--- src/rtl/dmem_pkg.sv ---
// Shared definitions for the data-memory load/store controller:
// state encoding, default bus timeout and the word-alignment mask.
package dmem_pkg;

  typedef enum logic [1:0] {
    IDLE = 2'd0,
    REQ  = 2'd1,
    DONE = 2'd2
  } dmem_state_t;

  localparam int          TIMEOUT_DEFAULT = 255;
  localparam logic [1:0]  ALIGN_MASK      = 2'b11;

  function automatic logic is_aligned(input logic [1:0] i_lsb);
    return ((i_lsb & ALIGN_MASK) == 2'b00);
  endfunction

endpackage

--- src/rtl/dmem_timeout_cnt.sv ---
// 8-bit bus-wait counter with clear/enable; o_tc flags the last cycle
// the controller is allowed to wait for an acknowledge.
module dmem_timeout_cnt #(
  parameter int TIMEOUT = 255
) (
  input  logic clk,
  input  logic rst,
  input  logic i_clr,
  input  logic i_en,
  output logic o_tc
);

  localparam logic [7:0] TC_VAL = 8'(TIMEOUT - 1);

  logic [7:0] r_count;

  // wait counter; clear wins over enable
  always_ff @(posedge clk or negedge rst) begin
    if (!rst) begin
      r_count <= 8'd0;
    end else if (i_clr) begin
      r_count <= 8'd0;
    end else if (i_en) begin
      r_count <= r_count + 8'd1;
    end else begin
      r_count <= r_count;
    end
  end

  assign o_tc = (r_count == TC_VAL);

endmodule

--- src/rtl/data_mem_ctrl.sv ---
// Load/store controller between the single-cycle datapath and a req/ack
// data-memory bus; stalls the datapath while a bus access is in flight.
module data_mem_ctrl
  import dmem_pkg::*;
#(
  parameter int ADDR_W  = 32,
  parameter int DATA_W  = 32,
  parameter int TIMEOUT = TIMEOUT_DEFAULT
) (
  input  logic              clk,
  input  logic              rst,
  input  logic              memread,
  input  logic              memwrite,
  input  logic [ADDR_W-1:0] addr,
  input  logic [DATA_W-1:0] wdata,
  output logic [DATA_W-1:0] mem_rdata,
  output logic              stall,
  output logic              addr_err,
  output logic              bus_err,
  output logic              bus_req,
  output logic              bus_we,
  output logic [ADDR_W-1:0] bus_addr,
  output logic [DATA_W-1:0] bus_wdata,
  input  logic              bus_ack,
  input  logic [DATA_W-1:0] bus_rdata
);

  dmem_state_t       r_state;
  dmem_state_t       w_state_nxt;
  logic              r_bus_req;
  logic              r_bus_we;
  logic [ADDR_W-1:0] r_bus_addr;
  logic [DATA_W-1:0] r_bus_wdata;
  logic [DATA_W-1:0] r_mem_rdata;
  logic              r_addr_err;
  logic              r_bus_err;

  logic              w_bus_req_nxt;
  logic              w_bus_we_nxt;
  logic [ADDR_W-1:0] w_bus_addr_nxt;
  logic [DATA_W-1:0] w_bus_wdata_nxt;
  logic [DATA_W-1:0] w_mem_rdata_nxt;
  logic              w_addr_err_nxt;
  logic              w_bus_err_nxt;
  logic              w_cnt_clr;
  logic              w_cnt_en;
  logic              w_cnt_tc;
  logic              w_access;
  logic              w_aligned;

  assign w_access  = memread | memwrite;
  assign w_aligned = is_aligned(addr[1:0]);

  dmem_timeout_cnt #(
    .TIMEOUT (TIMEOUT)
  ) u_timeout_cnt (
    .clk   (clk),
    .rst   (rst),
    .i_clr (w_cnt_clr),
    .i_en  (w_cnt_en),
    .o_tc  (w_cnt_tc)
  );

  // next-state and next-output decode
  always_comb begin
    w_state_nxt     = r_state;
    w_bus_req_nxt   = r_bus_req;
    w_bus_we_nxt    = r_bus_we;
    w_bus_addr_nxt  = r_bus_addr;
    w_bus_wdata_nxt = r_bus_wdata;
    w_mem_rdata_nxt = r_mem_rdata;
    w_addr_err_nxt  = 1'b0;
    w_bus_err_nxt   = 1'b0;
    w_cnt_clr       = 1'b0;
    w_cnt_en        = 1'b0;
    case (r_state)
      IDLE: begin
        if (w_access && w_aligned) begin
          w_bus_addr_nxt  = addr;
          w_bus_wdata_nxt = wdata;
          w_bus_we_nxt    = memwrite;
          w_bus_req_nxt   = 1'b1;
          w_cnt_clr       = 1'b1;
          w_state_nxt     = REQ;
        end else if (w_access) begin
          w_addr_err_nxt  = 1'b1;
          w_mem_rdata_nxt = '0;
        end else begin
          w_state_nxt     = IDLE;
        end
      end
      REQ: begin
        // an acknowledge on the final allowed cycle still completes normally
        if (bus_ack) begin
          w_bus_req_nxt = 1'b0;
          if (!r_bus_we) begin
            w_mem_rdata_nxt = bus_rdata;
          end else begin
            w_mem_rdata_nxt = r_mem_rdata;
          end
          w_state_nxt = DONE;
        end else if (w_cnt_tc) begin
          w_bus_req_nxt   = 1'b0;
          w_mem_rdata_nxt = '0;
          w_bus_err_nxt   = 1'b1;
          w_state_nxt     = DONE;
        end else begin
          w_cnt_en = 1'b1;
        end
      end
      DONE: begin
        w_state_nxt = IDLE;
      end
      default: begin
        w_state_nxt   = IDLE;
        w_bus_req_nxt = 1'b0;
      end
    endcase
  end

  // state and registered outputs
  always_ff @(posedge clk or negedge rst) begin
    if (!rst) begin
      r_state     <= IDLE;
      r_bus_req   <= 1'b0;
      r_bus_we    <= 1'b0;
      r_bus_addr  <= '0;
      r_bus_wdata <= '0;
      r_mem_rdata <= '0;
      r_addr_err  <= 1'b0;
      r_bus_err   <= 1'b0;
    end else begin
      r_state     <= w_state_nxt;
      r_bus_req   <= w_bus_req_nxt;
      r_bus_we    <= w_bus_we_nxt;
      r_bus_addr  <= w_bus_addr_nxt;
      r_bus_wdata <= w_bus_wdata_nxt;
      r_mem_rdata <= w_mem_rdata_nxt;
      r_addr_err  <= w_addr_err_nxt;
      r_bus_err   <= w_bus_err_nxt;
    end
  end

  assign stall     = ((r_state == IDLE) && w_access && w_aligned) || (r_state == REQ);
  assign mem_rdata = r_mem_rdata;
  assign addr_err  = r_addr_err;
  assign bus_err   = r_bus_err;
  assign bus_req   = r_bus_req;
  assign bus_we    = r_bus_we;
  assign bus_addr  = r_bus_addr;
  assign bus_wdata = r_bus_wdata;

endmodule

--- config.mk ---
export PLATFORM = ihp-sg13g2
export DESIGN_NAME = data_mem_ctrl
export DESIGN_NICKNAME = d
export VERILOG_FILES = /design/src/rtl/dmem_pkg.sv /design/src/rtl/dmem_timeout_cnt.sv /design/src/rtl/data_mem_ctrl.sv
export SDC_FILE = /design/constraint.sdc
export NUM_CORES = 1
export LEC_CHECK = 0
export ABC_AREA = 0
export BUFFER_PORTS_ARGS = -buffer_cell sg13g2_buf_2
export CORE_MARGIN = 18
export CORE_UTILIZATION = 53
export DETAILED_ROUTE_END_ITERATION = 10
export HOLD_SLACK_MARGIN = 0.03
export MAX_ROUTING_LAYER = Metal4
export PLACE_DENSITY = 0.88
export SYNTH_ARGS = -nofsm -noshare
export SYNTH_HDL_FRONTEND = slang
export SYNTH_SLANG_ARGS = --single-unit
--- constraint.sdc ---
create_clock -name clk -period 2.75 [get_ports clk]
set_clock_uncertainty 0.1 [all_clocks]
set_input_delay 0.1375 -clock clk [delete_from_list [all_inputs] [get_ports clk]]
set_output_delay 0.1375 -clock clk [all_outputs]
set_load 0.005 [all_outputs]
==> summary by stage, run 1 <==
Placement
The cell count after placement is 536. The setup slack at placement is 0.819 ns. The HPWL after detailed placement is between 10 and 15 mm. The cell area after placement is 0.0101 mm². Routability-driven placement finished with a final weighted congestion of around 0.7. The count of buffers from port buffering is between 200 and 250.

Route
The detailed-route vias per instance is 5.95. Wires add up to 22.3 mm. The remaining antenna violation count after routing is 0.

The first-pass iteration count of the detailed router is 4. In the routed design, unresolved DRC markers number 0. The count of routing violations after the opening detailed-route iteration is ~260. Summing over every cut layer, the via total after detailed routing is 3,884. After detailed routing, the average wire length per cell comes to ~34 µm.

Synthesis
After technology mapping, the gate count stands at 317. The main combinational cell family by area after synthesis is multiplexers. After synthesis, the cell types taking the most area are dfrbpq_1 66%, mux2_1 20%, and2_1 4.3%.

Counting every net in the synthesized netlist gives 418. The post-synthesis cell area is approximately 0.0082 mm². Of the post-synthesis cell area, the dominant cell type holds 0.659. The cell type contributing the most total cell area after synthesis is dfrbpq_1. The total of flip-flops plus latches after synthesis is 110. The number of unique standard cell types used by synthesis is 27. The share of synthesized area occupied by flip-flops and latches is 0.659. The post-synthesis simple-gate area fraction is 0.0809.

Dividing the synthesized area by the synthesized cell count gives 25.8 µm². The portion of synthesized area spent on multiplexers is 0.211. For this run, the number of Yosys warnings is 1. The xor and xnor fraction of the mapped netlist area is 0.00710. The share of the synthesized area in compound gates (AO/OA/AOI/OAI) is 0.0155.

Cells and area
0 antenna diodes ended up in the layout. After routing the design area is 0.0121 mm². Relative to the synthesized area, the layout overhead comes to 47.6%.

After the last flow step, the layout net total stands at 754. The multi-input combinational cell area is 0.00258 mm². The fill cell instance count of the final layout is approximately 480. The share of the core filled with cells is 0.806. The share of final-layout standard cells stronger than drive strength 1 is 0.338. The final instance count without filler cells is 653. In the final layout, flip-flops and latches occupy 0.00539 mm².

STA
Setup slack on the critical path of the routed design comes to roughly 0.76 ns. The number of max-slew violations in the final report was 0. Setup violations remaining at the end of the flow were counted as 0. The number of max-fanout violations in the final report is 1.

The slew of the pin with the lowest slew margin is 0.478 ns. The share of the clock period used by the worst path is 0.725. The clock period minus final worst setup slack is 1.99 ns. The accumulated negative setup slack is 0 ns. The worst pin sits at a relative slew slack of 0.809. The number of hold violations in the final report came to 0. Setup repair after global routing left no endpoint under its margin.

Derived from the worst setup path, the maximum achievable clock frequency is 0.501 GHz.

Die
The die width is 160 µm. The number of standard-cell rows in the floorplan is 32. The die outline area is between 0.02 and 0.03 mm².

The area of the core region is between 0.01 and 0.015 mm². The tapcell count is 0. The die height is between 150 and 200 µm.

For this configuration, the core starts out at a cell density of 0.546. The number of primary I/O pins is 202.

Worst hold path
Along the worst hold path, the cell count comes to 4. The tightest min-delay check is of the in2reg type. The worst hold path terminates at addr_err.

The source of the worst hold timing path is memread.

Clocking
TritonCTS built the clock tree. Clock tree synthesis found a total of 110 sinks. The buffer levels on the longest clock path is 2. The quantity of gates resized following cts is 0.

The number of buffers inserted by post-CTS setup repair is 0. For the worst-skew pair, the clock arrives at the later sink with an insertion delay of 0.33 ns. The tree is rooted in a buf_4. The clock transition at the register clock pins on the worst setup and hold paths after CTS is ~0.040 ns. CTS built an H-tree with a depth of 4. In this run, CTS created clock tree buffers numbering 17.

Critical path
The required time of the critical path is approximately 2.9 ns. The critical setup path kind is reg2reg. Counting cells, the worst reg-to-reg path comes to 6. The reg-to-reg critical path endpoint is mem_rdata[18]. The worst register-to-register path begins at u_timeout_cnt.r_count[1]. The element type at the critical path start is a flip-flop.

The arrival time reported for the critical path endpoint is 2.10 ns. The kind of end point of the critical path is a flip-flop. The setup check on the worst reg-to-reg path leaves a slack of 0.76 ns.

The critical-path maximum fanout is 8.

Global route
The total grt overflow is 0. The global routing usage summed across all routing layers is 0.162. The number of global-route vias before repair is 4,036. The first global-routing pass estimated 33.3 mm of wire. The maximum number of pins on one net before global-route repair is 17. The number of antenna violations at the first check in global routing is 0.

Outcome
The run finished, with violations left. The final reports fail on max-fanout violations.

Power
The worst vdd rail ir drop is 4.94 mV. In this run the static leakage power is 312 nW. The total power divided by cell area is 352 mW/mm².

Run
Max-cap violations in this run came to 0.
-- repair_timing --
item	CTS	global route
setup endpoints to repair	0	0
hold endpoints to repair	100	0
hold buffers	98	0
-- final cells by class --
type | count | area share
flip-flops and latches | 110 | 0.446
multi-input cells | 184 | 0.213
clock inverters | 2 | 0.000901
clock buffers | 17 | 0.0324
inverters | 6 | 0.00270
repair buffers | 334 | 0.304
-- power by group --
part,switching [mW],internal [mW],total (mW)
logic,0.286,0.464,0.750
registers,0.128,2.56,2.69
clock network,0.369,0.441,0.810
-- per-stage QoR --
| stage | power, mW | hold slack, ns |
|---|---|---|
| 3_5_place_dp | 3.33 | 0.169 |
| 6_report | 4.25 | 0.0569 |
| 3_3_place_gp | 3.30 | 0.164 |
| 5_1_grt | 4.39 | 0.0572 |
| 2_1_floorplan | 2.96 | 0.135 |
| 4_1_cts | 4.22 | 0.0492 |
-- worst max-delay path by stage --
stage / start / end / slack [ns] / cells past startpoint
after global placement: u_timeout_cnt.r_count[1] / mem_rdata[16] / 0.88 / 6
final: u_timeout_cnt.r_count[1] / mem_rdata[18] / 0.76 / 6
after floorplan: u_timeout_cnt.r_count[1] / mem_rdata[11] / 1.45 / 6
after detailed placement: u_timeout_cnt.r_count[1] / mem_rdata[17] / 0.82 / 6
after CTS: u_timeout_cnt.r_count[1] / mem_rdata[14] / 0.78 / 6
after global routing: u_timeout_cnt.r_count[1] / mem_rdata[14] / 0.59 / 6
-- cells by family (layout without fill, tap and decap cells) --
logic type	Yosys count	after routing
buffers and inverters	23	359
AO/OA/AOI/OAI	12	12
XOR/XNOR	4	4
AND/OR/NAND/NOR	73	73
flip-flops	110	110
multiplexers	95	95
-- placed cells by master, fill, tap and decap left out --
master,netlist,routed
a21oi_1,2,2
nor4_1,1,1
mux2_1,92,92
and3_1,1,1
xor2_1,1,1
a221oi_1,2,2
nor2_1,11,11
nand3_1,4,4
mux2_2,3,3
and2_1,39,39
o21ai_1,6,6
nand4_1,3,3
nor2b_1,2,2
dlygate4sd3_1,0,98
inv_1,6,8
a21o_1,2,2
nor3_1,2,2
and4_1,2,2
buf_8,3,16
xnor2_1,3,3
buf_1,10,35
buf_4,1,1
buf_2,3,201
nand2_1,3,3
nand2b_1,3,3
or2_1,1,1
dfrbpq_1,110,110
nand3b_1,1,1
-- critical path, stage by stage (launching register included) --
cell and delay [ns]:
dfrbpq_1 0.21, and3_1 0.16, nand4_1 0.19, a221oi_1 0.46
buf_1 0.26, buf_1 0.26, mux2_1 0.23
-- Yosys cell counts, drive strengths merged --
| master | n |
|---|---|
| dfrbpq | 110 |
| mux2 | 95 |
| and2 | 39 |
| buf | 17 |
| nor2 | 11 |
| inv | 6 |
| o21ai | 6 |
| nand3 | 4 |
| nand2 | 3 |
| nand2b | 3 |
| nand4 | 3 |
| xnor2 | 3 |
| a21o | 2 |
| a21oi | 2 |
| a221oi | 2 |
| and4 | 2 |
| nor2b | 2 |
| nor3 | 2 |
| and3 | 1 |
| nand3b | 1 |
| nor4 | 1 |
| or2 | 1 |
| xor2 | 1 |
-- metal layers --
metal   vias to the layer above  global-route usage  routed length [µm]
Metal1                     1855                   -                   -
Metal2                     1909               0.352               14100
Metal3                      120               0.133                7360
Metal4                        0             0.00922                 890
Metal5                        -                   -                   0
-- registers in the layout, summed over array words and instances, names as in the netlist --
| register | flops |
|---|---|
| addr_err | 1 |
| u_timeout_cnt.r_count | 8 |
| mem_rdata | 32 |
| bus_wdata | 32 |
| bus_addr | 32 |
| bus_req | 1 |
| bus_err | 1 |
| bus_we | 1 |
| r_state | 2 |
Note: power is estimated with default switching activity, not from simulation.
==> run 2: changes to the inputs <==
--- a/config.mk
+++ b/config.mk
@@ -8,11 +8,11 @@
 export ABC_AREA = 0
 export BUFFER_PORTS_ARGS = -buffer_cell sg13g2_buf_2
 export CORE_MARGIN = 18
-export CORE_UTILIZATION = 53
+export CORE_UTILIZATION = 44
 export DETAILED_ROUTE_END_ITERATION = 10
 export HOLD_SLACK_MARGIN = 0.03
 export MAX_ROUTING_LAYER = Metal4
-export PLACE_DENSITY = 0.88
+export PLACE_DENSITY = 0.77
 export SYNTH_ARGS = -nofsm -noshare
 export SYNTH_HDL_FRONTEND = slang
 export SYNTH_SLANG_ARGS = --single-unit
==> constraint.sdc (replaced) <==
create_clock -name clk -period 1.7 [get_ports clk]
set_clock_uncertainty 0.1 [all_clocks]
set_input_delay 0.085 -clock clk [delete_from_list [all_inputs] [get_ports clk]]
set_output_delay 0.085 -clock clk [all_outputs]
set_load 0.005 [all_outputs]
==> run 2 against run 1 <==
Net effect: the run still ends with max-fanout violations unresolved; global-route usage is 3.5 points lower; first-iteration DRC count is 23% lower; hold slack better by 0.12 ns; die area is 16% higher; design area is 1.2% higher; critical path type unchanged; largest power group unchanged; highest routed layer unchanged.
==> summary by stage, run 2 (synthesis gave the netlist of run 1 again) <==
Route
The detailed-route vias per instance is 5.43 (-8.7%). The detailed-route DRC error count was 0 (unchanged). The first-pass iteration count of the detailed router is 4 (unchanged).

The average detailed-routed wire length per instance was 30.4 µm (-11%). The count of routing violations after the opening detailed-route iteration is 203 (-23%). The remaining antenna violation count after routing was 0 (unchanged). The via count is 3,606 (-7.2%). The aggregate routed wire length was 20.2 mm (-9.7%).

Critical path
The element type at the critical path start is a flip-flop. The critical-path maximum fanout was 7 (-1). The kind of end point of the critical path is a flip-flop. In this design, the largest share of critical-path delay is due to simple AND/OR/NAND/NOR gates. The minimum setup slack among reg-to-reg paths was 0.13 ns (-0.63 ns). The required time of the critical path is 1.82 ns (-1.04 ns).

The worst stage delay on the critical path is 0.24 ns (-0.22 ns). The worst setup path is of the reg2reg kind. The source of the worst register-to-register timing path is u_timeout_cnt.r_count[1]. The signal on the critical path passes through and3_1 -> nand4_1 -> a221oi_1 -> buf_8 -> buf_1 -> mux2_2. The cell count of the worst reg-to-reg path came to 6 (unchanged). The slowest stage of the critical path belongs to the cell a221oi_1. The critical path starts at u_timeout_cnt.r_count[1]. The reg-to-reg critical path endpoint is mem_rdata[0]. The arrival time reported for the critical path endpoint is 1.70 ns (-0.40 ns).

The buffers plus inverters on the worst setup path came to 2 (unchanged).

Cells and area
The final standard cell area without fillers was 0.0122 mm² (+1.2%). The area growth from synthesis to layout is 49.4%. In the layout the commonest cells are 206 x buf_2, 110 x dfrbpq_1, 100 x dlygate4sd3_1. The post-layout net count came to 765 (+1.5%). The number of diodes added for antenna fixing was 0 (unchanged). Leaving out fill and tap cells, the most frequent cell in the layout is buf_2. The share of final-layout standard cells stronger than drive strength 1 is 0.345 (+0.00644). The fill cell instance count of the final layout is 779 (+61%).

STA
The share of the clock period used by the worst path is 0.925 (+0.200). Setup repair after global routing left no endpoint under its margin. The clock period minus final worst setup slack is 1.57 ns (-0.422 ns). The worst relative slew slack is 0.904 (+0.0943).

The highest clock rate was 0.636 GHz (+27%). The worst hold slack after final layout is 0.181 ns (+0.124 ns). The number of setup violations in the final report is 0 (unchanged). The number of max-slew violations in the final report is 0 (unchanged). The accumulated negative setup slack was 0 ns (unchanged). The smallest setup slack after layout is 0.128 ns (-0.628 ns).

The slew of the pin with the lowest slew margin was 0.242 ns (-0.237 ns). The number of hold violations in the final report was 0 (unchanged). The number of max-fanout violations in the final report is 1 (unchanged).

Global route
The global routing usage summed across all routing layers is 0.127 (-0.0353). The maximum number of pins on one net before global-route repair is 17 (unchanged). The total grt overflow is 0 (unchanged). The number of antenna violations at the first check in global routing came to 0 (unchanged).

The global-route wire length before repair is 30.1 mm (-9.6%). The number of global-route vias before repair is 3,953 (-2.1%).

Worst hold path
The min-delay analysis places its worst path in the category reg2reg. The depth of the worst hold-timing path is 1 (-3). The end point of the most critical hold path is bus_addr[0]. The startpoint identified for the worst hold timing path is bus_addr[0].

Die
The area of the core region is 0.0180 mm² (+20%). The tapcell count is 0 (unchanged). The die outline area is 0.0297 mm² (+16%). The die height came to 172 µm (+7.6%).

The die width is 172 µm (+7.6%). The effective utilization at floorplan is 0.455 (-0.0909). The number of primary I/O pins came to 202 (unchanged). The number of standard-cell rows in the floorplan is 35 (+9.4%).

Clocking
The tree is rooted in a buf_4. The total number of clock tree sinks is 110 (unchanged). The number of buffers created by CTS is 17 (unchanged).

The level count of the clock H-tree is 4 (unchanged). TritonCTS built the clock tree. The clock transition at the register clock pins on the worst setup and hold paths after CTS is 0.04 ns (about the same). The clock insertion delay at the later pin of the skew report was 0.34 ns (about the same).

The buffer levels on the longest clock path is 2 (unchanged). The quantity of gates resized following cts is 0 (unchanged).

Power
The combinational cell fraction of total power is 0.176 (about the same). The switching power of the nets is 1.23 mW (+57%). The sequential group share of total power is 0.631 (-0.002). The worst vdd rail ir drop is 9.73 mV (+97%). The internal cell power is 5.62 mW (+62%). The switching fraction of total power is 0.180 (-0.00454). The leakage power summed over all cells is 477 nW (+53%). The total power divided by cell area is 561 mW/mm² (+59%). The clock share of power is 0.193 (+0.002).

Outcome
The flow ran to the end, but the final reports show violations. The final reports fail on max-fanout violations.

Placement
The post-DP HPWL is 14.7 mm (-0.78%). The cell area after placement came to 0.0102 mm² (+1.1%). The count of buffers from port buffering is 201 (unchanged). The setup slack at placement is 0.126 ns (-0.693 ns). The final weighted congestion in routability-driven placement was 0.684 (-3.9%).

Run
The number of max-cap violations came to 0 (unchanged).
==> run 2: cell types whose count changed in the layout (fill, tap and decap cells not counted), sizes merged <==
cell         delta
buf             +9
dlygate4sd3     +2
==> run 2: worst max path at each step <==
stage	end	slack, ns	depth (start not counted)
2_1_floorplan	mem_rdata[11]	0.40	6
3_3_place_gp	mem_rdata[0]	0.21	6
3_5_place_dp	mem_rdata[0]	0.13	6
4_1_cts	mem_rdata[0]	0.13	6
5_1_grt	mem_rdata[0]	0.03	6
6_report	mem_rdata[0]	0.13	6
==> run 2: worst reg2reg max path: stages, from the launching register on <==
cell and delay (ns):
dfrbpq_1 0.22, and3_1 0.16, nand4_1 0.19, a221oi_1 0.24
buf_8 0.14, buf_1 0.19, mux2_2 0.22
==> run 2: routing by layer <==
| layer | global-route usage | wire, µm | vias up |
|---|---|---|---|
| Metal1 | - | - | 1874 |
| Metal2 | 0.252 | 12100 | 1686 |
| Metal3 | 0.128 | 7900 | 46 |
| Metal4 | 0 | 189 | 0 |
| Metal5 | - | 0 | - |
==> run 2: power by group through the flow <==
stage	logic (mW)	registers, mW	clock network [mW]
3_5_place_dp	1.06	4.35	0
5_1_grt	1.30	4.36	1.43
2_1_floorplan	0.461	4.33	0
4_1_cts	1.20	4.32	1.35
6_report	1.21	4.33	1.32
3_3_place_gp	1.03	4.34	0
==> run 2: timing repair <==
item                                   CTS  global route
endpoints found under the hold margin  114             0
hold buffers                           100             0
setup endpoints to repair                0             0
setup buffers                            0             0
==> run 2: layout make-up <==
type                            instances  area [µm²]  area share
Clock buffer                           17         392      0.0321
Clock inverter                          2        10.9    0.000890
Inverter                                6        32.7     0.00267
Multi-Input combinational cell        184        2580       0.211
Sequential cell                       110        5390       0.441
Timing Repair Buffer                  345        3820       0.313
==> run 2: through the flow <==
stage / std cells / power [mW] / utilization
2_1_floorplan: 317 / 4.79 / -
3_5_place_dp: 545 / 5.41 / 0.567
3_3_place_gp: 545 / 5.37 / 0.567
4_1_cts: 664 / 6.87 / 0.680
5_1_grt: 664 / 7.09 / 0.680
6_report: 664 / 6.86 / 0.680
==> run 3: changes to the inputs <==
--- a/config.mk
+++ b/config.mk
@@ -8,11 +8,13 @@
 export ABC_AREA = 0
 export BUFFER_PORTS_ARGS = -buffer_cell sg13g2_buf_2
 export CORE_MARGIN = 18
-export CORE_UTILIZATION = 44
+export CORE_UTILIZATION = 49
 export DETAILED_ROUTE_END_ITERATION = 10
 export HOLD_SLACK_MARGIN = 0.03
 export MAX_ROUTING_LAYER = Metal4
-export PLACE_DENSITY = 0.77
+export PLACE_DENSITY = 0.82
+export SETUP_SLACK_MARGIN = 0.15
+export SLEW_MARGIN = 20
 export SYNTH_ARGS = -nofsm -noshare
 export SYNTH_HDL_FRONTEND = slang
 export SYNTH_SLANG_ARGS = --single-unit
==> constraint.sdc (replaced) <==
create_clock -name clk -period 1.8 [get_ports clk]
set_clock_uncertainty 0.1 [all_clocks]
set_input_delay 0.09 -clock clk [delete_from_list [all_inputs] [get_ports clk]]
set_output_delay 0.09 -clock clk [all_outputs]
set_load 0.005 [all_outputs]
==> run 3 against run 2 <==
Net effect: critical endpoint is now mem_rdata[18]; via count is 3.6% higher; the run still ends with max-fanout violations unresolved; sequential share of layout area rose by 0.098 points; critical path depth up 1.
==> summary by stage, run 3 (synthesis gave the netlist of run 1 again) <==
Die
The tapcell count is 0 (unchanged). The number of standard-cell rows in the floorplan is 33 (-5.7%). The area of the core region is 0.0160 mm² (-11%). The die width came to 165 µm (-4.1%). The effective utilization at floorplan is 0.510 (+0.0546). The number of primary I/O pins was 202 (unchanged). The die outline area is 0.0273 mm² (-8.1%). The die height is 165 µm (-4.1%).

Route
The count of routing violations after the opening detailed-route iteration is 259 (+28%). The detailed-route DRC error count is 0 (unchanged). The post-route Metal2 wirelength is 13.2 mm (+9.4%). The first-pass iteration count of the detailed router is 4 (unchanged). The aggregate routed wire length came to 21.5 mm (+6.3%).

The average detailed-routed wire length per instance was 32.4 µm (+6.4%). The remaining antenna violation count after routing came to 0 (unchanged). The detailed-route vias per instance is 5.63 (+3.7%). The routed length on Metal3 is 7.54 mm (-4.5%). The via count is 3,735 (+3.6%). The length of routed Metal4 wiring is 673 µm (+260%).

Cells and area
The fill cell instance count of the final layout came to 572 (-27%). The share of final-layout standard cells stronger than drive strength 1 is 0.348 (+0.00354). The number of diodes added for antenna fixing is 0 (unchanged). The post-layout net count is 764 (-0.13%). The area growth from synthesis to layout is 49.1%.

The share of the core filled with cells is 0.760 (+0.0799). The library cells used most frequently in the layout, excluding fill and tap cells, are 209 x buf_2, 110 x dfrbpq_1, 100 x dlygate4sd3_1. The leading cell type in the layout, fill and taps excluded is buf_2.

STA
The share of the clock period used by the worst path was 0.843 (-0.0820). The number of hold violations in the final report is 0 (unchanged). The worst relative slew slack was 0.869 (-0.0350). The slew of the pin with the lowest slew margin is 0.330 ns (+0.0878 ns). Setup repair after global routing could not meet its margin everywhere. The number of setup violations in the final report is 0 (unchanged). The clock period minus final worst setup slack is 1.52 ns (-0.0551 ns). The accumulated negative setup slack is 0 ns (unchanged). The number of max-fanout violations in the final report was 1 (unchanged).

The number of max-slew violations in the final report is 0 (unchanged). The highest clock rate was 0.659 GHz (+3.6%).

Clocking
TritonCTS built the clock tree. The buffer levels on the longest clock path is 2 (unchanged). The tree is rooted in a buf_4. The level count of the clock H-tree is 4 (unchanged). The clock transition at the register clock pins on the worst setup and hold paths after CTS is 0.04 ns (about the same). The number of buffers created by CTS is 17 (unchanged). The clock insertion delay at the later pin of the skew report is 0.33 ns (about the same). The total number of clock tree sinks is 110 (unchanged).

Outcome
The run finished, with violations left. The final reports fail on max-fanout violations.

Global route
The global-route wire length before repair is 30.7 mm (+2.0%). The maximum number of pins on one net before global-route repair is 17 (unchanged). The global routing usage summed across all routing layers is 0.144 (+0.0176). The number of antenna violations at the first check in global routing is 0 (unchanged). The total grt overflow came to 0 (unchanged). The number of global-route vias before repair came to 3,842 (-2.8%).

Critical path
The arrival time reported for the critical path endpoint is 1.63 ns (-0.07 ns). The critical setup path kind is reg2reg. The worst setup path is launched from a flip-flop. The worst setup path is captured at a flip-flop. The required time of the critical path is 1.91 ns (+0.09 ns). The critical-path maximum fanout is 8 (+1).

Power
The total power after layout is 6.46 mW (-5.8%). The leakage power summed over all cells is 368 nW (-23%). The worst vdd rail ir drop is 6.38 mV (-34%). The total power divided by cell area is 530 mW/mm² (-5.5%).

Placement
The final weighted congestion in routability-driven placement came to 0.681 (-0.42%). The post-DP HPWL was 14.4 mm (-2.1%). The count of buffers from port buffering is 201 (unchanged).

Worst hold path
The worst hold-check path type is reg2reg.

Run
The number of max-cap violations is 0 (unchanged).
[run 3: changes by cell type in the layout (fill, tap and decap cells not counted), sizes merged]
cell and delta:
buf -1
[run 3: where the power goes]
group          internal [mW]  switching (mW)  total (mW)
clock network          0.673           0.553        1.23
registers               3.91           0.182        4.09
logic                  0.724           0.419        1.14
[run 3: worst paths after layout]
path / slack (ns) / from / endpoint / cells after the start
worst max-delay path: 0.28 / u_timeout_cnt.r_count[1] / mem_rdata[18] / 7
worst min-delay path: 0.18 / bus_addr[1] / bus_addr[1] / 1
worst max register to register: 0.28 / u_timeout_cnt.r_count[1] / mem_rdata[18] / 7
worst min register to register: 0.18 / bus_addr[1] / bus_addr[1] / 1
max in group asynchronous: 0.76 / rst / bus_addr[22] / 5
min in group asynchronous: 0.41 / rst / bus_wdata[18] / 3
[run 3: metrics by stage]
stage / hold WS [ns] / instances / instance area [µm²] / setup slack, ns
6_report: 0.178 / 663 / 12200 / 0.283
2_1_floorplan: 0.0870 / 317 / 8180 / 0.500
5_1_grt: 0.186 / 663 / 12200 / 0.160
4_1_cts: 0.182 / 662 / 12200 / 0.208
3_5_place_dp: 0.172 / 542 / 10100 / 0.0543
3_3_place_gp: 0.164 / 541 / 10100 / 0.260
[run 3: worst max-delay path: stages (launching register included)]
cell and delay (ns):
dfrbpq_1 0.21, and3_1 0.16, nand4_1 0.18, a221oi_1 0.21
buf_1 0.11, buf_2 0.11, buf_4 0.15, mux2_1 0.17
[run 3: cell type report]
class,count,area (µm²),area share
inverter,6,32.7,0.00268
multi-input combinational,184,2580,0.211
timing repair buffer,344,3800,0.311
clock inverter,2,10.9,0.000892
sequential,110,5390,0.442
clock buffer,17,392,0.0321
[run 3: routing by layer]
layer	vias up	track usage	share of wire
Metal5	-	-	0
Metal4	0	0.00420	0.031
Metal1	1878	-	-
Metal3	95	0.127	0.35
Metal2	1762	0.306	0.62
[run 3: repair_timing]
action                                  in CTS  in global routing
cloned                                       0                  0
endpoints found under the setup margin       8                 20
hold buffers                               100                  0
setup buffers                                1                  1
pin swaps                                    1                  1
endpoints found under the hold margin      104                  0
gates resized for setup                      0                  3
